Note: the PDK is modified. The flow below ran on IHP SG13G2 with a modified .lib file, in which the cells' delays, pin capacitances and power were randomly rescaled. The results are therefore not those of the original IHP SG13G2. The other PDK files (.lef, .gds, wire RC) are unchanged.

**config.mk**
```make
export PLATFORM = ihp-sg13g2
export DESIGN_NAME = muxn_1_rr_reg_flat
export DESIGN_NICKNAME = d
export VERILOG_FILES = /design/src/rtl/muxn_1_rr_reg_if.sv /design/src/rtl/muxn_1_rr_reg.sv /design/src/flat_wrapper.sv
export SDC_FILE = /design/constraint.sdc
export NUM_CORES = 1
export LEC_CHECK = 0
export BUFFER_PORTS_ARGS = -buffer_cell sg13g2_buf_1
export CAP_MARGIN = 20
export CORE_AREA = 18 18 81 84
export CTS_CLUSTER_DIAMETER = 80
export DETAILED_ROUTE_END_ITERATION = 6
export DIE_AREA = 0 0 99 102
export HOLD_SLACK_MARGIN = 0.02
export LIB_FILES = /design/modified/sg13g2_stdcell_typ_1p20V_25C.lib
export MAX_ROUTING_LAYER = Metal4
export PLACE_DENSITY_LB_ADDON = 0.05
export REMOVE_ABC_BUFFERS = 1
export SLEW_MARGIN = 10
export SYNTH_ARGS = -nofsm -noshare
export SYNTH_HDL_FRONTEND = slang
export SYNTH_SLANG_ARGS = --single-unit
```
**constraint.sdc**
```tcl
create_clock -name clk -period 2.1 [get_ports clk]
set_clock_uncertainty 0.1 [all_clocks]
set_input_delay 0.21 -clock clk [delete_from_list [all_inputs] [get_ports clk]]
set_output_delay 0.21 -clock clk [all_outputs]
set_load 0.01 [all_outputs]
```
**src/rtl/muxn_1_rr_reg_if.sv**
```systemverilog
// Channel-side and consumer-side bus of the N:1 registered mux.
// MUXN_PARITY_EN adds parity_out alongside data_out.
interface muxn_1_rr_reg_if #(
    parameter int WIDTH = 2,
    parameter int N     = 4
);
    localparam int SEL_W = $clog2(N);

    logic [N*WIDTH-1:0] data_in;
    logic [N-1:0]       valid_in;
    logic [N-1:0]       ready_out;
    logic [SEL_W-1:0]   selector;
    logic               mode;
    logic [WIDTH-1:0]   data_out;
    logic               valid_out;
    logic               ready_in;
`ifdef MUXN_PARITY_EN
    logic               parity_out;
`endif

    modport master (
        output data_in, valid_in, selector, mode, ready_in,
`ifdef MUXN_PARITY_EN
        input  parity_out,
`endif
        input  ready_out, data_out, valid_out
    );

    modport slave (
        input  data_in, valid_in, selector, mode, ready_in,
`ifdef MUXN_PARITY_EN
        output parity_out,
`endif
        output ready_out, data_out, valid_out
    );
endinterface

```
**src/rtl/muxn_1_rr_reg.sv**
```systemverilog
// N:1 mux with per-channel valid/ready, fixed or round-robin selection and a
// one-entry output register. Define MUXN_PARITY_EN to add a registered parity_out.
module muxn_1_rr_reg #(
    parameter int WIDTH = 2,
    parameter int N     = 4
) (
    input  logic          clk,
    input  logic          reset,
    muxn_1_rr_reg_if.slave bus
);
    localparam int SEL_W = $clog2(N);

    logic [SEL_W-1:0] rr_ptr_q, rr_ptr_d;
    logic [SEL_W-1:0] grant;
    logic             have_grant;
    logic             accept;
    logic             xfer;
    logic [N-1:0]     ready;
    logic [WIDTH-1:0] grant_word;
    logic [WIDTH-1:0] data_q;
    logic             valid_q;
    int               rr_idx;

    always_comb begin
        accept     = !valid_q || bus.ready_in;
        grant      = '0;
        have_grant = 1'b0;
        rr_idx     = 0;
        if (!bus.mode) begin
            // Out-of-range selectors match no channel and leave have_grant low.
            for (int i = 0; i < N; i++) begin
                if (bus.selector == SEL_W'(i)) begin
                    grant      = SEL_W'(i);
                    have_grant = 1'b1;
                end
            end
        end else begin
            // Scan farthest offset first so the channel nearest rr_ptr wins.
            for (int k = N - 1; k >= 0; k--) begin
                rr_idx = int'(rr_ptr_q) + k;
                if (rr_idx >= N) begin
                    rr_idx = rr_idx - N;
                end
                if (bus.valid_in[rr_idx]) begin
                    grant      = SEL_W'(rr_idx);
                    have_grant = 1'b1;
                end
            end
        end

        ready      = '0;
        grant_word = '0;
        for (int i = 0; i < N; i++) begin
            if (have_grant && grant == SEL_W'(i)) begin
                ready[i]   = accept;
                grant_word = bus.data_in[i*WIDTH +: WIDTH];
            end
        end
        xfer = |(ready & bus.valid_in);

        rr_ptr_d = rr_ptr_q;
        if (xfer && bus.mode) begin
            rr_ptr_d = (grant == SEL_W'(N - 1)) ? '0 : grant + SEL_W'(1);
        end
    end

`ifdef MUXN_PARITY_EN
    logic parity_q;
`endif

    always_ff @(posedge clk or posedge reset) begin
        if (reset) begin
            rr_ptr_q <= '0;
            data_q   <= '0;
            valid_q  <= 1'b0;
`ifdef MUXN_PARITY_EN
            parity_q <= 1'b0;
`endif
        end else begin
            rr_ptr_q <= rr_ptr_d;
            if (xfer) begin
                data_q  <= grant_word;
                valid_q <= 1'b1;
`ifdef MUXN_PARITY_EN
                parity_q <= ^grant_word;
`endif
            end else if (valid_q && bus.ready_in) begin
                valid_q <= 1'b0;
            end
        end
    end

    assign bus.ready_out = ready;
    assign bus.data_out  = data_q;
    assign bus.valid_out = valid_q;
`ifdef MUXN_PARITY_EN
    assign bus.parity_out = parity_q;
`endif
endmodule
```
**src/flat_wrapper.sv**
```systemverilog
// flat-port wrapper written by rule: the top's interface ports become plain ports
module muxn_1_rr_reg_flat 
#(
    parameter int WIDTH = 2,
    parameter int N     = 4
)
  (clk, reset, bus_data_in, bus_valid_in, bus_selector, bus_mode, bus_ready_in, bus_ready_out, bus_data_out, bus_valid_out);
  muxn_1_rr_reg_if #(.WIDTH(WIDTH), .N(N)) bus_i ();
  input  logic clk;
  input  logic reset;
  input wire logic [$bits(bus_i.data_in)-1:0] bus_data_in;
  input wire logic [$bits(bus_i.valid_in)-1:0] bus_valid_in;
  input wire logic [$bits(bus_i.selector)-1:0] bus_selector;
  input wire logic [$bits(bus_i.mode)-1:0] bus_mode;
  input wire logic [$bits(bus_i.ready_in)-1:0] bus_ready_in;
  output wire logic [$bits(bus_i.ready_out)-1:0] bus_ready_out;
  output wire logic [$bits(bus_i.data_out)-1:0] bus_data_out;
  output wire logic [$bits(bus_i.valid_out)-1:0] bus_valid_out;
  assign bus_i.data_in = bus_data_in;
  assign bus_i.valid_in = bus_valid_in;
  assign bus_i.selector = bus_selector;
  assign bus_i.mode = bus_mode;
  assign bus_i.ready_in = bus_ready_in;
  assign bus_ready_out = bus_i.ready_out;
  assign bus_data_out = bus_i.data_out;
  assign bus_valid_out = bus_i.valid_out;
  muxn_1_rr_reg #(.WIDTH(WIDTH), .N(N)) u_core (.clk(clk), .reset(reset), .bus(bus_i));
endmodule
```
**ihp-sg13g2_excerpts/config.mk**
```make
# From ihp-sg13g2/config.mk (excerpt)
# The design's config.mk overrides what is set with ?=.
export DONT_USE_CELLS += \
sg13g2_lgcp_1 \
sg13g2_sighold \
sg13g2_slgcp_1 \
sg13g2_dfrbp_2
export IO_PLACER_V ?= Metal2
export IO_PLACER_H ?= Metal3
export CORE_MARGIN ?= 17.5
export PLACE_DENSITY ?= 0.65
export MIN_ROUTING_LAYER    ?= Metal2
export MAX_ROUTING_LAYER    ?= Metal5
```
**ihp-sg13g2_excerpts/tech.lef**
```lef
# From ihp-sg13g2/lef/sg13g2_tech.lef (excerpt)
LAYER Metal2
  TYPE ROUTING ;
  DIRECTION VERTICAL ;
  PITCH 0.48 ;
  WIDTH 0.20 ;
END Metal2
LAYER Metal3
  TYPE ROUTING ;
  DIRECTION HORIZONTAL ;
  PITCH 0.42 ;
  WIDTH 0.20 ;
END Metal3
LAYER Metal4
  TYPE ROUTING ;
  DIRECTION VERTICAL ;
  PITCH 0.48 ;
  WIDTH 0.20 ;
END Metal4
LAYER Metal5
  TYPE ROUTING ;
  DIRECTION HORIZONTAL ;
  PITCH 0.42 ;
  WIDTH 0.20 ;
END Metal5
# From ihp-sg13g2/lef/sg13g2_stdcell.lef (excerpt)
SITE CoreSite
  CLASS CORE ;
  SIZE 0.48 BY 3.78 ;
END CoreSite
```
**ihp-sg13g2_excerpts/setRC.tcl**
```tcl
# From ihp-sg13g2/setRC.tcl (excerpt)
# Resistance in kohm and capacitance in pF, per um of wire. Final timing uses extracted values instead.
set_layer_rc -layer Metal2 -resistance 2.53519E-03 -capacitance 1.69121E-04
set_layer_rc -layer Metal3 -resistance 1.54329E-03 -capacitance 1.82832E-04
set_layer_rc -layer Metal4 -resistance 6.31424E-04 -capacitance 1.66454E-04
set_layer_rc -layer Metal5 -resistance 6.84051E-04 -capacitance 8.57431E-05
set_wire_rc -signal -resistance 2.07259E-03 -capacitance 1.73072E-04
set_wire_rc -clock -resistance 2.48603E-03 -capacitance 1.44812E-04
```
**ihp-sg13g2_excerpts/modified/cells.lib**
```liberty
/* modified .lib: these are not the original PDK's values */
/* An excerpt, not the whole library; the values are the modified ones that the flow read. It holds,
   for a selection of cell families, the type with the most instances after synthesis (run 1). Some
   cells of the worst setup path after layout (run 1) are included. Delay tables are given for some
   arcs of that path, cut to the rows and columns near its slews and loads. Where several tables fit
   an arc's edges, the slowest sets its delay; tables that set no delay on this path are left out.
   The other tables are samples, cut to their first index points. Other cells, attributes and tables
   are omitted. */
/* /design/modified/sg13g2_stdcell_typ_1p20V_25C.lib (modified) */
library (sg13g2_stdcell_typ_1p20V_25C) {
  delay_model : table_lookup;
  capacitive_load_unit (1,pf);
  leakage_power_unit : "1pW";
  time_unit : "1ns";
  voltage_unit : "1V";
  nom_voltage : 1.2;
  power_lut_template (POWER_7x7ds1) {
    variable_1 : input_transition_time;
    variable_2 : total_output_net_capacitance;
  }
  lu_table_template (TIMING_DELAY_7x7ds1) {
    variable_1 : input_net_transition;
    variable_2 : total_output_net_capacitance;
  }
  power_lut_template (passive_POWER_7x1ds1) {
    variable_1 : input_transition_time;
  }
  cell (sg13g2_a221oi_1) {
    area : 14.5152;
    cell_leakage_power : 227.313;
    pin (Y) {
      direction : "output";
      function : "!((A1*A2)+(B1*B2)+C1)";
      max_capacitance : 0.3;
      timing () {
        related_pin : "B1";
        timing_sense : negative_unate;
        timing_type : combinational;
        when : "(A1 * !A2 * B2 * !C1)";
        cell_rise (TIMING_DELAY_7x7ds1) {
          index_1 ("0.0186, 0.0966");
          index_2 ("0.001, 0.0234, 0.039");
          values ( \
            "0.13361, 0.414725, 0.607302", \
            "0.170947, 0.45633, 0.649743" \
          );
        }
      }
      internal_power () {
        related_pin : "C1";
        rise_power (POWER_7x7ds1) {
          index_1 ("0.0186, 0.0966");
          index_2 ("0.001, 0.0234, 0.039");
          values ( \
            "0.00250409, 0.00271404, 0.00271474", \
            "0.00240781, 0.00255346, 0.0025767" \
          );
        }
      }
    }
    pin (A1) {
      direction : "input";
      capacitance : 0.00299622;
      rise_capacitance : 0.00297066;
      fall_capacitance : 0.00302177;
    }
    pin (A2) {
      direction : "input";
      capacitance : 0.00303249;
      rise_capacitance : 0.00308127;
      fall_capacitance : 0.00298373;
    }
    pin (B1) {
      direction : "input";
      capacitance : 0.00295378;
      rise_capacitance : 0.00294537;
      fall_capacitance : 0.00296218;
    }
    pin (B2) {
      direction : "input";
      capacitance : 0.0030508;
      rise_capacitance : 0.0031161;
      fall_capacitance : 0.0029855;
    }
    pin (C1) {
      direction : "input";
      capacitance : 0.00288446;
      rise_capacitance : 0.0029627;
      fall_capacitance : 0.00280621;
    }
  }
  cell (sg13g2_and2_1) {
    area : 9.072;
    cell_leakage_power : 213.296;
    pin (X) {
      direction : "output";
      function : "(A*B)";
      max_capacitance : 0.3;
      timing () {
        related_pin : "A";
        timing_sense : positive_unate;
        timing_type : combinational;
        cell_rise (TIMING_DELAY_7x7ds1) {
          index_1 ("0.0186, 0.0966, 0.174");
          index_2 ("0.001, 0.0234, 0.039");
          values ( \
            "0.0636456, 0.129679, 0.171634", \
            "0.0945477, 0.161515, 0.203397", \
            "0.114827, 0.182587, 0.224686" \
          );
        }
      }
    }
    pin (A) {
      direction : "input";
      capacitance : 0.00274596;
      rise_capacitance : 0.00274792;
      fall_capacitance : 0.002744;
    }
    pin (B) {
      direction : "input";
      capacitance : 0.00273901;
      rise_capacitance : 0.00279666;
      fall_capacitance : 0.00268136;
    }
  }
  cell (sg13g2_buf_1) {
    area : 7.2576;
    pin (X) {
      direction : "output";
      function : "A";
      max_capacitance : 0.3;
      timing () {
        related_pin : "A";
        timing_sense : positive_unate;
        timing_type : combinational;
        cell_fall (TIMING_DELAY_7x7ds1) {
          index_1 ("0.0186, 0.0966, 0.174, 0.3294");
          index_2 ("0.001, 0.0234");
          values ( \
            "0.0463745, 0.0949441", \
            "0.0752235, 0.12508", \
            "0.0927705, 0.143848", \
            "0.116798, 0.171238" \
          );
        }
      }
    }
    pin (A) {
      direction : "input";
      capacitance : 0.00258026;
      rise_capacitance : 0.00261371;
      fall_capacitance : 0.00254682;
    }
  }
  cell (sg13g2_buf_4) {
    area : 14.5152;
    cell_leakage_power : 431.813;
    pin (X) {
      direction : "output";
      function : "A";
      max_capacitance : 1.2;
    }
    pin (A) {
      direction : "input";
      capacitance : 0.00422045;
      rise_capacitance : 0.00439949;
      fall_capacitance : 0.00404143;
    }
  }
  cell (sg13g2_dfrbpq_1) {
    area : 48.9888;
    cell_leakage_power : 878.088;
    pin (Q) {
      direction : "output";
      function : "IQ";
      max_capacitance : 0.3;
      timing () {
        related_pin : "CLK";
        timing_sense : non_unate;
        timing_type : rising_edge;
        cell_fall (TIMING_DELAY_7x7ds1) {
          index_1 ("0.0186, 0.0966");
          index_2 ("0.0234, 0.039, 0.0648");
          values ( \
            "0.225847, 0.263229, 0.324928", \
            "0.266601, 0.304131, 0.365797" \
          );
        }
      }
    }
    pin (CLK) {
      direction : "input";
      capacitance : 0.00288047;
      rise_capacitance : 0.00308812;
      fall_capacitance : 0.0026382;
      internal_power () {
        rise_power (passive_POWER_7x1ds1) {
          index_1 ("0.0186, 0.0966");
          values ( \
            "0.0113782, 0.0109803" \
          );
        }
      }
    }
    pin (D) {
      direction : "input";
      capacitance : 0.0014764;
      rise_capacitance : 0.00146591;
      fall_capacitance : 0.00148691;
    }
    pin (RESET_B) {
      direction : "input";
      capacitance : 0.00529013;
      rise_capacitance : 0.00530045;
      fall_capacitance : 0.00528152;
    }
    ff (IQ,IQN) {
      clear : "RESET_B'";
      clocked_on : "CLK";
      next_state : "D";
    }
  }
  cell (sg13g2_inv_1) {
    area : 5.4432;
    cell_leakage_power : 63.6332;
    pin (Y) {
      direction : "output";
      function : "!(A)";
      max_capacitance : 0.3;
      timing () {
        related_pin : "A";
        timing_sense : negative_unate;
        timing_type : combinational;
        cell_rise (TIMING_DELAY_7x7ds1) {
          index_1 ("0.0966, 0.174");
          index_2 ("0.0234, 0.039, 0.0648");
          values ( \
            "0.114641, 0.155108, 0.219556", \
            "0.144927, 0.190113, 0.257358" \
          );
        }
      }
    }
    pin (A) {
      direction : "input";
      capacitance : 0.00278143;
      rise_capacitance : 0.00283162;
      fall_capacitance : 0.00273124;
    }
  }
  cell (sg13g2_mux2_1) {
    area : 18.144;
    cell_leakage_power : 261.119;
    pin (X) {
      direction : "output";
      function : "(!S*A0)+(S*A1)";
      max_capacitance : 0.3;
    }
    pin (A0) {
      direction : "input";
      capacitance : 0.00272494;
      rise_capacitance : 0.00276655;
      fall_capacitance : 0.00268332;
    }
    pin (A1) {
      direction : "input";
      capacitance : 0.00282692;
      rise_capacitance : 0.00286836;
      fall_capacitance : 0.00278547;
    }
    pin (S) {
      direction : "input";
      capacitance : 0.0049493;
      rise_capacitance : 0.00499466;
      fall_capacitance : 0.00490395;
    }
  }
  cell (sg13g2_mux4_1) {
    area : 38.1024;
    pin (X) {
      direction : "output";
      function : "(A0*(!S0*!S1))+(A1*(S0*!S1))+(A2*(!S0*S1))+(A3*(S0*S1))";
      max_capacitance : 0.3;
      timing () {
        related_pin : "S0";
        timing_sense : negative_unate;
        timing_type : combinational;
        when : "(A2 * !A3 * S1)";
        cell_fall (TIMING_DELAY_7x7ds1) {
          index_1 ("0.0966, 0.174");
          index_2 ("0.001, 0.0234");
          values ( \
            "0.316478, 0.425562", \
            "0.350575, 0.45954" \
          );
        }
      }
    }
    pin (A0) {
      direction : "input";
      capacitance : 0.00272675;
      rise_capacitance : 0.00276936;
      fall_capacitance : 0.00268414;
    }
    pin (A1) {
      direction : "input";
      capacitance : 0.00270455;
      rise_capacitance : 0.00274454;
      fall_capacitance : 0.00266456;
    }
    pin (A2) {
      direction : "input";
      capacitance : 0.00272543;
      rise_capacitance : 0.00276634;
      fall_capacitance : 0.00268451;
    }
    pin (A3) {
      direction : "input";
      capacitance : 0.00278595;
      rise_capacitance : 0.00282572;
      fall_capacitance : 0.00274618;
    }
    pin (S0) {
      direction : "input";
      capacitance : 0.0080838;
      rise_capacitance : 0.00963405;
      fall_capacitance : 0.00653356;
    }
    pin (S1) {
      direction : "input";
      capacitance : 0.00491769;
      rise_capacitance : 0.00497183;
      fall_capacitance : 0.00486354;
    }
  }
  cell (sg13g2_nand2_1) {
    area : 7.2576;
    cell_leakage_power : 119.431;
    pin (Y) {
      direction : "output";
      function : "!(A*B)";
      max_capacitance : 0.3;
      internal_power () {
        related_pin : "B";
        rise_power (POWER_7x7ds1) {
          index_1 ("0.0186, 0.0966");
          index_2 ("0.001, 0.0234");
          values ( \
            "0.00115089, 0.00123794", \
            "0.00106088, 0.00115762" \
          );
        }
      }
    }
    pin (A) {
      direction : "input";
      capacitance : 0.00305909;
      rise_capacitance : 0.0031033;
      fall_capacitance : 0.00301487;
    }
    pin (B) {
      direction : "input";
      capacitance : 0.00315681;
      rise_capacitance : 0.00328179;
      fall_capacitance : 0.00303181;
    }
  }
  cell (sg13g2_nand2b_1) {
    area : 9.072;
    pin (Y) {
      direction : "output";
      function : "!(!A_N*B)";
      max_capacitance : 0.3;
      timing () {
        related_pin : "A_N";
        timing_sense : positive_unate;
        timing_type : combinational;
        cell_fall (TIMING_DELAY_7x7ds1) {
          index_1 ("0.0186, 0.0966");
          index_2 ("0.001, 0.0234, 0.039");
          values ( \
            "0.0626503, 0.158686, 0.222765", \
            "0.0948581, 0.191487, 0.25572" \
          );
        }
      }
    }
    pin (A_N) {
      direction : "input";
      capacitance : 0.00237671;
      rise_capacitance : 0.00240843;
      fall_capacitance : 0.002345;
    }
    pin (B) {
      direction : "input";
      capacitance : 0.00320689;
      rise_capacitance : 0.00333233;
      fall_capacitance : 0.00308146;
    }
  }
  cell (sg13g2_nor2_1) {
    area : 7.2576;
    cell_leakage_power : 67.9973;
    pin (Y) {
      direction : "output";
      function : "!(A+B)";
      max_capacitance : 0.3;
      timing () {
        related_pin : "A";
        timing_sense : negative_unate;
        timing_type : combinational;
        cell_rise (TIMING_DELAY_7x7ds1) {
          index_1 ("0.0186, 0.0966, 0.174");
          index_2 ("0.001, 0.0234");
          values ( \
            "0.0335583, 0.138334", \
            "0.0524885, 0.163232", \
            "0.0627744, 0.184957" \
          );
        }
      }
    }
    pin (A) {
      direction : "input";
      capacitance : 0.00270621;
      rise_capacitance : 0.00268084;
      fall_capacitance : 0.00273157;
    }
    pin (B) {
      direction : "input";
      capacitance : 0.00259796;
      rise_capacitance : 0.00266357;
      fall_capacitance : 0.00253235;
    }
  }
  cell (sg13g2_o21ai_1) {
    area : 9.072;
    cell_leakage_power : 181.095;
    pin (Y) {
      direction : "output";
      function : "!((A1+A2)*B1)";
      max_capacitance : 0.3;
      timing () {
        related_pin : "A1";
        timing_sense : negative_unate;
        timing_type : combinational;
        cell_rise (TIMING_DELAY_7x7ds1) {
          index_1 ("0.0186, 0.0966");
          index_2 ("0.001, 0.0234");
          values ( \
            "0.0561469, 0.187847", \
            "0.0800926, 0.215067" \
          );
        }
      }
    }
    pin (A1) {
      direction : "input";
      capacitance : 0.00370871;
      rise_capacitance : 0.0038106;
      fall_capacitance : 0.00360681;
    }
    pin (A2) {
      direction : "input";
      capacitance : 0.00367466;
      rise_capacitance : 0.00388029;
      fall_capacitance : 0.00346903;
    }
    pin (B1) {
      direction : "input";
      capacitance : 0.00353059;
      rise_capacitance : 0.00362958;
      fall_capacitance : 0.0034316;
    }
  }
  cell (sg13g2_or3_1) {
    area : 12.7008;
    cell_leakage_power : 102.415;
    pin (X) {
      direction : "output";
      function : "(A+B+C)";
      max_capacitance : 0.3;
      timing () {
        related_pin : "A";
        timing_sense : positive_unate;
        timing_type : combinational;
        cell_rise (TIMING_DELAY_7x7ds1) {
          index_1 ("0.0186, 0.0966, 0.174");
          index_2 ("0.001, 0.0234");
          values ( \
            "0.0813411, 0.166568", \
            "0.132857, 0.218581", \
            "0.167881, 0.254981" \
          );
        }
      }
    }
    pin (A) {
      direction : "input";
      capacitance : 0.00272394;
      rise_capacitance : 0.00273505;
      fall_capacitance : 0.00271284;
    }
    pin (B) {
      direction : "input";
      capacitance : 0.00265401;
      rise_capacitance : 0.0026926;
      fall_capacitance : 0.00261542;
    }
    pin (C) {
      direction : "input";
      capacitance : 0.00252323;
      rise_capacitance : 0.00262436;
      fall_capacitance : 0.00242212;
    }
  }
  cell (sg13g2_xnor2_1) {
    area : 14.5152;
    cell_leakage_power : 222.034;
    pin (Y) {
      direction : "output";
      function : "!(A^B)";
      max_capacitance : 0.3;
      timing () {
        related_pin : "A";
        timing_sense : non_unate;
        timing_type : combinational;
        cell_rise (TIMING_DELAY_7x7ds1) {
          index_1 ("0.0186, 0.0966, 0.174");
          index_2 ("0.001, 0.0234");
          values ( \
            "0.0679951, 0.233019", \
            "0.102422, 0.273229", \
            "0.123809, 0.307959" \
          );
        }
      }
    }
    pin (A) {
      direction : "input";
      capacitance : 0.00674615;
      rise_capacitance : 0.00678598;
      fall_capacitance : 0.00670632;
    }
    pin (B) {
      direction : "input";
      capacitance : 0.00610597;
      rise_capacitance : 0.00613153;
      fall_capacitance : 0.00608041;
    }
  }
}
```
(results with the modified .lib)
# ---- The excerpt's cells in the synthesized netlist (run 1)
# cell n total_area_um2
set synth_cells_by_type {}
lappend synth_cells_by_type {nand2_1 9 65.3}
lappend synth_cells_by_type {inv_1 9 49.0}
lappend synth_cells_by_type {nor2_1 8 58.1}
lappend synth_cells_by_type {o21ai_1 7 63.5}
lappend synth_cells_by_type {dfrbpq_1 5 244.9}
lappend synth_cells_by_type {a221oi_1 5 72.6}
lappend synth_cells_by_type {and2_1 5 45.4}
lappend synth_cells_by_type {nand2b_1 4 36.3}
lappend synth_cells_by_type {mux2_1 3 54.4}
lappend synth_cells_by_type {mux4_1 2 76.2}
lappend synth_cells_by_type {buf_4 2 29.0}
lappend synth_cells_by_type {or3_1 2 25.4}
lappend synth_cells_by_type {xnor2_1 1 14.5}
lappend synth_cells_by_type {buf_1 1 7.3}
lappend synth_cells_by_type {{types not in the excerpt (11)} 29 310.2}
lappend synth_cells_by_type {total 92 1152.1}

# ---- Worst setup path after layout (run 1), arc by arc
# With extracted wires. A load is pins plus wire; the timer also models wire resistance, so a delay can differ from the table's value at that load.
dict set report layout_launch {
  path_type {reg2reg}
  launch_clock_arrival_ns 0.1258
}
# cell pins edge_in_out wire_delay_in_ns input_slew_ns load_cap_pF cell_delay_ns
set layout_arcs {}
lappend layout_arcs {dfrbpq_1 {CLK to Q} {rise to fall} 0.0000 0.0358 0.0304 0.2512}
lappend layout_arcs {buf_1 {A to X} {fall to fall} 0.0006 0.1066 0.0111 0.1000}
lappend layout_arcs {nand2b_1 {A_N to Y} {fall to fall} 0.0001 0.0395 0.0091 0.1060}
lappend layout_arcs {a221oi_1 {B1 to Y} {fall to rise} 0.0001 0.0723 0.0117 0.2955}
lappend layout_arcs {a21oi_1 {B1 to Y} {rise to fall} 0.0001 0.3006 0.0074 0.1469}
lappend layout_arcs {inv_1 {A to Y} {fall to rise} 0.0001 0.1254 0.0261 0.1330}
lappend layout_arcs {mux4_1 {S0 to X} {rise to fall} 0.0004 0.1116 0.0090 0.3619}
lappend layout_arcs {mux2_1 {A1 to X} {fall to fall} 0.0001 0.0748 0.0021 0.1668}
dict set report layout_path_end {
  t_arrival_ns 1.6888
  t_required_ns 1.9912
  setup_slack_ns 0.3025
}

(results with the modified .lib)
==> summary.txt, run 1 <==
Outcome
  • Status: finished clean

Timing
  • Hold Worst Slack: 0.274 ns
  • Setup_tns: 0 ns
  • Max-slew violations: 0
  • Hold Vio Cnt, Final: 0
  • Final Critical Period: 1.80 ns
  • Slew headroom: 86.6%
  • RSZ-0062 raised after global routing: false
  • Fmax: 556 MHz
  • Final number of setup-violating endpoints: 0
  • Worst slew pin tran: 0.337 ns
  • Pins over their fanout limit: 0
  • Tcrit/Tclk final: 85.6%

Floorplanning
  • Well Taps: 0
  • Die ar.: 10,100 µm²
  • Core area: 4010 µm²
  • Num rows: 17
  • Total I/O pin count: 25
  • Starting Density: 28.7%
  • Die span in y: 102 µm
  • Die width: 99 µm

Placement
  • Number of port buffers: 24
  • GP Congestion: 0.590
  • Placed Area: 1340 µm²
  • Detailed Place HPWL: 2460 µm

Power
  • Flop pwr share: 42.0%
  • Total Power: 0.000525 W
  • Combinational share of power: 46.8%
  • Pleak: 147 nW
  • Part of the power in the clock network: 11.2%
  • Internal power: 0.000336 W
  • Sw Share: 36.0%
  • Maximum vdd drop: 1800 µV
  • Pwr dens: 381 nW/µm²
  • Switching power: 0.000189 W

Min path
  • Hold Path Class: in2async

Synth
  • Synth Flop Type: dfrbpq_1
  • Warnings, synthesis: 1
  • Syn Area/Cell: 12.5 µm²
  • Post-Syn Area: 1150 µm²
  • Distinct cells, synth: 25
  • Register area share after synthesis: 21.3%
  • Mapped Cells: 92
  • #FFs+latches synth: 5

Setup path
  • Reg-to-reg critical path startpoint: u_core.rr_ptr_q[0]
  • Buf+Inv Stages, Crit Path: 2
  • Crit Path Class: reg2reg
  • R2R Setup Slk: 0.30 ns
  • CP Cell Sequence: buf_1 -> nand2b_1 -> a221oi_1 -> a21oi_1 -> inv_1 -> mux4_1 -> mux2_1
  • Reg2Reg Capture Point: u_core.bus.data_out[0]
  • CP peak stage delay: 0.36 ns
  • Crit end category: flop
  • Critical Path Source Type: flop
  • R2R depth: 7
  • Levels on crit path: 7
  • Slowest CP cell: mux4_1
  • Critical Path RT: 1.99 ns
  • CP Max Fanout: 8
  • CP endpoint: u_core.bus.data_out[0]
  • Arr. time, crit path: 1.69 ns
  • CP top delay family: multiplexers
  • CP Launch Point: u_core.rr_ptr_q[0]

Drt
  • Final Routed Wirelength: 2810 µm
  • First drt pass iteration count: 4
  • DRC: 0
  • DRT iter0 DRCs: 31
  • Vias per cell: 5.76
  • Antenna Nets Post-Route: 0
  • Post-DR wirelength/cell: 22.6 µm
  • Via count: 714

Global route
  • Vias in the first global route: 803
  • GR Overflow Total: 0
  • Antenna violations before repair: 0
  • Total Routing Usage GR: 5.60%
  • Largest net degree at the start of global routing: 9
  • First-pass GRT wire length: 4670 µm

Run
  • Max-Cap Viols: 0

Clocking
  • CTS clock-pin slew for the worst setup and hold paths: 0.04 ns
  • Skew-Pair Late Insertion Delay: 0.13 ns
  • Hold_buf cts: 0
  • Clk root buf: buf_2
  • Clock buffer depth: 2
  • TritonCTS clock tree: built
  • Clock tree sinks: 5
  • Postcts setup bufs: 0
  • Post-cts sizing count: 0
  • H-tree Lvls: 1
  • TritonCTS buffer count: 3

Cells and area
  • Commonest non-fill, non-tap cells in the layout: buf_1, inv_1, nand2_1
  • Area Growth Syn to Fin: 19.7%
  • Commonest non-fill, non-tap cell in the layout: buf_1
  • Share of cells above drive strength 1: 4.84%
  • Antenna diodes: 0
  • Final Instance Area: 1380 µm²
  • # nets final: 143
[sequential cells by signal, indices dropped and copies added (netlist names)]
name and flops:
u_core.rr_ptr_q 2, u_core.bus.data_out 2, u_core.bus.valid_out 1
[power by group through the flow]
stage,Combinational [W],Sequential (W),Clock (W)
global placement,0.000254,0.000224,0
floorplan,0.000151,0.000229,0
detailed placement,0.000249,0.000224,0
finish,0.000246,0.000220,0.0000589
CTS,0.000250,0.000222,0.0000606
global route,0.000278,0.000228,0.0000660
[worst min path at each step]
| stage | start | end | slack (ns) | cells past startpoint |
|---|---|---|---|---|
| global route | reset | u_core.bus.valid_out | 0.29 | 2 |
| floorplan | u_core.bus.data_out[0] | u_core.bus.data_out[0] | 0.29 | 1 |
| finish | reset | u_core.bus.valid_out | 0.27 | 2 |
| global placement | u_core.bus.data_out[1] | u_core.bus.data_out[1] | 0.27 | 1 |
| detailed placement | u_core.bus.data_out[0] | u_core.bus.data_out[0] | 0.27 | 1 |
| CTS | reset | u_core.bus.valid_out | 0.28 | 2 |
[layer usage]
metal / vias up / GRT usage [%] / routed length [µm]
Metal5: - / - / 0
Metal4: 0 / 0.141 / 105
Metal3: 18 / 5.98 / 1150
Metal2: 298 / 10.6 / 1550
Metal1: 398 / - / -
[final cells by class]
cell class	count	area, µm²
Fill cell	288	2630
Multi-Input combinational cell	75	822
Inverter	9	49.0
Sequential cell	5	245
Timing Repair Buffer	31	227
Clock buffer	4	36.3
[logic make-up after synthesis]
group / after synthesis / synth area share, %
DFF: 5 / 21.3
buffers and inverters: 12 / 7.40
AOI/OAI and AO/OA: 22 / 21.7
xor gates and xnor gates: 1 / 1.26
muxes: 5 / 11.3
and+or+nand+nor: 47 / 37.0
[cell usage after synthesis, types with 4 or more instances]
| cell | count | area (µm²) |
|---|---|---|
| a21o_1 | 4 | 50.8 |
| a221oi_1 | 5 | 72.6 |
| and2_1 | 5 | 45.4 |
| dfrbpq_1 | 5 | 245 |
| inv_1 | 9 | 49.0 |
| nand2_1 | 9 | 65.3 |
| nand2b_1 | 4 | 36.3 |
| nor2_1 | 8 | 58.1 |
| nor2b_1 | 7 | 63.5 |
| o21ai_1 | 7 | 63.5 |
[per-stage QoR]
stage	utilization (%)	cells	setup WS [ns]
global route	34.4	124	0.137
CTS	34.4	124	0.283
global placement	33.5	120	0.283
finish	34.4	124	0.302
detailed placement	33.5	120	0.307
floorplan	-	89	0.451
Note: power is estimated with default switching activity, not from simulation.
==> run 2: changes to the inputs <==
Settings changed: ABC_AREA set to 1.
(results with the modified .lib)
==> summary.txt, run 2 <==
Setup path
  • Critical Path Source Type: flop
  • Slowest CP cell: dfrbpq_1
  • CP Cell Sequence: nor2_2 -> nor3_1 -> nor2_1 -> nor3_2 -> nor3_1 -> nor3_2 -> nor2_2 -> nor2_2 -> inv_1 -> nor2_1 -> buf_1
  • Crit-path most repeated cell: nor2_2
  • CP Max Fanout: 8
  • Critical Path RT: 1.79 ns
  • Crit Path Class: reg2out
  • Arr. time, crit path: 1.31 ns
  • CP peak stage delay: 0.36 ns
  • Crit end category: primary output

Synth
  • Top cell type's share of synthesized area: 20.7%
  • Syn Area/Cell: 10.8 µm²
  • Top cells by area, synth: dfrbpq_1, nor2_2, nor2_1
  • Post-Syn Area: 1180 µm²
  • Area leader, netlist: dfrbpq_1
  • Register area share after synthesis: 20.7%
  • Distinct cells, synth: 17
  • Synth Flop Type: dfrbpq_1
  • #FFs+latches synth: 5
  • Count leader, synth: nor2_1
  • Top cells by count, synth: nor2_1, nor2_2, nand2_1
  • Warnings, synthesis: 1
  • Mapped Cells: 110

Global route
  • First-pass GRT wire length: 4190 µm
  • GR Overflow Total: 0
  • Total Routing Usage GR: 5.21%
  • Antenna violations before repair: 0
  • Largest net degree at the start of global routing: 9
  • Vias in the first global route: 708

Clocking
  • Postcts setup bufs: 0
  • Clock tree sinks: 5
  • TritonCTS clock tree: built
  • Clk root buf: buf_2
  • Post-cts sizing count: 0
  • Hold_buf cts: 0
  • CTS clock-pin slew for the worst setup and hold paths: 0.03 ns
  • TritonCTS buffer count: 3
  • H-tree Lvls: 1
  • Clock buffer depth: 2
  • Skew-Pair Late Insertion Delay: 0.13 ns

Timing
  • Final worst setup slack: 0.481 ns
  • Final Critical Period: 1.62 ns
  • Worst slew pin tran: 0.271 ns
  • Max-slew violations: 0
  • Tcrit/Tclk final: 77.1%
  • Setup_tns: 0 ns
  • Hold Vio Cnt, Final: 0
  • Final number of setup-violating endpoints: 0
  • Hold Worst Slack: 0.198 ns
  • Pins over their fanout limit: 0
  • Slew headroom: 89.2%
  • RSZ-0062 raised after global routing: false
  • Fmax: 618 MHz

Drt
  • Wire length on Metal4: 2 µm
  • Vias per cell: 4.88
  • Metal2 WL: 1410 µm
  • Antenna Nets Post-Route: 0
  • DRT iter0 DRCs: 27
  • Post-DR wirelength/cell: 18.4 µm
  • Via count: 674
  • Final Routed Wirelength: 2540 µm
  • WL Metal3: 1120 µm
  • DRC: 0
  • First drt pass iteration count: 3

Cells and area
  • Core Util, Final: 34.8%
  • Share of cells above drive strength 1: 28.3%
  • Commonest non-fill, non-tap cell in the layout: buf_1
  • # nets final: 157
  • Antenna diodes: 0
  • Area Growth Syn to Fin: 17.8%
  • Commonest non-fill, non-tap cells in the layout: buf_1, nor2_1, nor2_2
  • FILL cells: 300

Outcome
  • Status: finished clean

Floorplanning
  • Die span in y: 102 µm
  • Well Taps: 0
  • Starting Density: 29.5%
  • Total I/O pin count: 25
  • Core area: 4010 µm²
  • Die width: 99 µm
  • Num rows: 17
  • Die ar.: 10,100 µm²

Placement
  • Number of port buffers: 24
  • GP Congestion: 0.620
  • Post-place setup slack: 0.569 ns
  • Detailed Place HPWL: 2240 µm

Power
  • Pleak: 142 nW
  • Maximum vdd drop: 1930 µV
  • Pwr dens: 547 nW/µm²

Run
  • Max-Cap Viols: 0

Min path
  • Hold Path Class: reg2reg
## run 2: cell count changes in the layout (fill, tap and decap cells not counted), moves of 5 or more
cell	before	now
nor3_2	0	5
nand2_1	9	16
nor2_1	8	23
a221oi_1	5	0
nor2_2	0	18
and2_1	5	0
buf_1	30	24
inv_1	9	15
o21ai_1	7	0
## run 2: metrics by stage
stage | cell area [µm²] | cells | total power [W]
after floorplan | 1180 | 110 | 0.000596
final | 1400 | 138 | 0.000763
after global routing | 1400 | 138 | 0.000846
after detailed placement | 1360 | 134 | 0.000707
after global placement | 1360 | 134 | 0.000714
after CTS | 1400 | 138 | 0.000767
## run 2: path summary, 6_finish.rpt
path	from	end	slack (ns)	cells after the start
setup / recovery	u_core.rr_ptr_q[0]	bus_ready_out[2]	0.48	11
hold / removal	u_core.bus.data_out[0]	u_core.bus.data_out[0]	0.20	2
setup reg to reg	u_core.rr_ptr_q[0]	u_core.rr_ptr_q[1]	0.55	14
hold reg to reg	u_core.bus.data_out[0]	u_core.bus.data_out[0]	0.20	2
max in group asynchronous	reset	u_core.bus.data_out[1]	1.61	2
min in group asynchronous	reset	u_core.bus.valid_out	0.26	2
## run 2: kinds of logic after synthesis
kind of cell | after synthesis | share of synthesized area, %
flops | 5 | 20.7
buf+inv | 19 | 10.3
simple gates | 86 | 69.1
## run 2: worst max-delay path: cells and delay by family (launching register included)
family,cells,cell delay [ns]
buffers and inverters,2,0.12
AND/OR/NAND/NOR,9,0.70
flip-flops,1,0.36
## run 2: layout make-up
| cell class | instances | area [µm²] | share of cell area, % |
|---|---|---|---|
| timing repair buffer | 24 | 174 | 12.5 |
| sequential | 5 | 245 | 17.6 |
| multi-input combinational | 86 | 818 | 58.6 |
| clock buffer | 4 | 36.3 | 2.60 |
| inverter | 19 | 122 | 8.71 |
## run 2: power by group
| group | switching [W] | internal (W) |
|---|---|---|
| sequential | 0.0000397 | 0.000202 |
| combinational | 0.000280 | 0.000183 |
| clock | 0.0000241 | 0.0000341 |
## run 2: per-layer routing
metal / global-route usage (%) / part of all wire (%) / up-vias
Metal5: - / 0 / -
Metal4: 0 / 0.079 / 0
Metal3: 5.91 / 44 / 2
Metal2: 9.54 / 56 / 277
Metal1: - / - / 395
==> run 3: changes to the inputs <==
Clock period 2.1 ns to 1.32 ns, I/O delays scaled along.
(results with the modified .lib)
==> summary.txt, run 3 (same netlist as run 2, synthesis figures left out) <==
Cells and area
  • Commonest non-fill, non-tap cells in the layout: buf_1, nor2_2, nor2_1
  • Share of cells above drive strength 1: 43.4%
  • Antenna diodes: 0
  • Commonest non-fill, non-tap cell in the layout: buf_1
  • Final Instance Area: 1730 µm²
  • # nets final: 185
  • Area Growth Syn to Fin: 45.8%

Global route
  • First-pass GRT wire length: 4840 µm
  • Largest net degree at the start of global routing: 9
  • Antenna violations before repair: 0
  • Total Routing Usage GR: 5.86%
  • GR Overflow Total: 0
  • Vias in the first global route: 861

Timing
  • Slew headroom: 90.9%
  • Hold Worst Slack: 0.169 ns
  • RSZ-0062 raised after global routing: true
  • Fmax: 705 MHz
  • Pins over their fanout limit: 0
  • Final worst setup slack: -0.0980 ns
  • Final number of setup-violating endpoints: 9
  • Hold Vio Cnt, Final: 0
  • Worst slew pin tran: 0.227 ns
  • Tcrit/Tclk final: 107%
  • Final Critical Period: 1.42 ns
  • Max-slew violations: 0

Floorplanning
  • Well Taps: 0
  • Core area: 4010 µm²
  • Total I/O pin count: 25
  • Die width: 99 µm
  • Num rows: 17
  • Starting Density: 29.5%
  • Die ar.: 10,100 µm²
  • Die span in y: 102 µm

Outcome
  • Failing checks: setup timing
  • Status: finished, violations left

Setup path
  • Reg2Reg Capture Point: u_core.bus.data_out[1]
  • Critical Path Source Type: flop
  • Crit Path Class: reg2out
  • CP Launch Point: u_core.rr_ptr_q[0]
  • Crit end category: primary output
  • CP Max Fanout: 8
  • R2R depth: 18
  • Critical Path RT: 1.09 ns
  • R2R Setup Slk: -0.08 ns
  • Reg-to-reg critical path startpoint: u_core.rr_ptr_q[0]
  • Arr. time, crit path: 1.19 ns
  • CP endpoint: bus_ready_out[0]

Drt
  • Top sig layer: Metal4
  • DRC: 0
  • Metal2 WL: 1730 µm
  • First drt pass iteration count: 4
  • Via count: 776
  • Antenna Nets Post-Route: 0
  • Wire length on Metal4: 14 µm
  • Final Routed Wirelength: 2940 µm
  • WL Metal3: 1200 µm
  • Post-DR wirelength/cell: 17.7 µm
  • Vias per cell: 4.67
  • DRT iter0 DRCs: 37

Clocking
  • CTS clock-pin slew for the worst setup and hold paths: 0.03 ns
  • TritonCTS clock tree: built
  • Clk root buf: buf_2
  • Skew-Pair Late Insertion Delay: 0.12 ns
  • Clock buffer depth: 2
  • Hold_buf cts: 0
  • Clock tree sinks: 5
  • TritonCTS buffer count: 3
  • H-tree Lvls: 1

Power
  • Maximum vdd drop: 5240 µV
  • Pwr dens: 875 nW/µm²
  • Total Power: 0.00151 W
  • Pleak: 129 nW

Placement
  • Placed Area: 1530 µm²
  • GP Congestion: 0.627
  • Number of port buffers: 24
  • Detailed Place HPWL: 2330 µm

Run
  • Max-Cap Viols: 0

Min path
  • Hold Path Class: in2reg
  • Hold depth: 4
-- run 3: critical path, cell delays in order, from the launching register on --
cell,delay (ns)
dfrbpq_2,0.20
buf_8,0.08
inv_8,0.03
nor2_2,0.06
nor2_2,0.03
inv_2,0.03
nor2_2,0.03
nor2_2,0.04
inv_2,0.03
nor2_2,0.04
nor2_2,0.03
nor3_2,0.09
nor2_2,0.06
buf_1,0.07
nor3_2,0.08
buf_1,0.08
buf_2,0.07
-- run 3: worst min path at each step --
stage / from / endpoint / slack [ns]
2_1_floorplan: bus_mode / u_core.rr_ptr_q[0] / 0.18
4_1_cts: bus_data_in[2] / u_core.bus.data_out[0] / 0.17
5_1_grt: bus_data_in[0] / u_core.bus.data_out[0] / 0.19
3_5_place_dp: u_core.bus.data_out[1] / u_core.bus.data_out[1] / 0.19
6_report: bus_ready_in / u_core.bus.valid_out / 0.17
3_3_place_gp: u_core.bus.data_out[1] / u_core.bus.data_out[1] / 0.19
-- run 3: timing repair --
| action | in CTS | in global routing |
|---|---|---|
| setup endpoints to repair | 9 | 9 |
| endpoints found under the hold margin | 0 | 0 |
| setup buffers | 5 | 3 |
| pin swaps | 10 | 9 |
| gates resized for setup | 22 | 9 |
-- run 3: metal layers --
| layer | vias to the layer above | GRT usage [%] |
|---|---|---|
| Metal1 | 452 | - |
| Metal2 | 320 | 11.2 |
| Metal3 | 4 | 6.28 |
| Metal4 | 0 | 0 |
| Metal5 | - | - |
-- run 3: per-stage QoR --
stage	instances	setup slack (ns)	utilization (%)	TNS, ns
after detailed placement	155	-0.0686	38.1	-0.219
after global placement	155	-0.0761	38.1	-0.263
after floorplan	110	-0.0946	-	-0.388
final	166	-0.0980	43.1	-0.607
after CTS	164	-0.0838	41.9	-0.594
after global routing	166	-0.200	43.1	-1.51
-- run 3: final cells by class --
cell class	count	area (µm²)
Sequential cell	5	249
Clock buffer	4	36.3
Timing Repair Buffer	52	406
Fill cell	291	2280
Inverter	19	131
Multi-Input combinational cell	86	905
-- run 3: power breakdown --
group          internal [W]  total (W)  switching, W
registers          0.000327   0.000356     0.0000298
clock network     0.0000542  0.0000910     0.0000367
logic              0.000456    0.00106      0.000607
total              0.000837    0.00151      0.000674
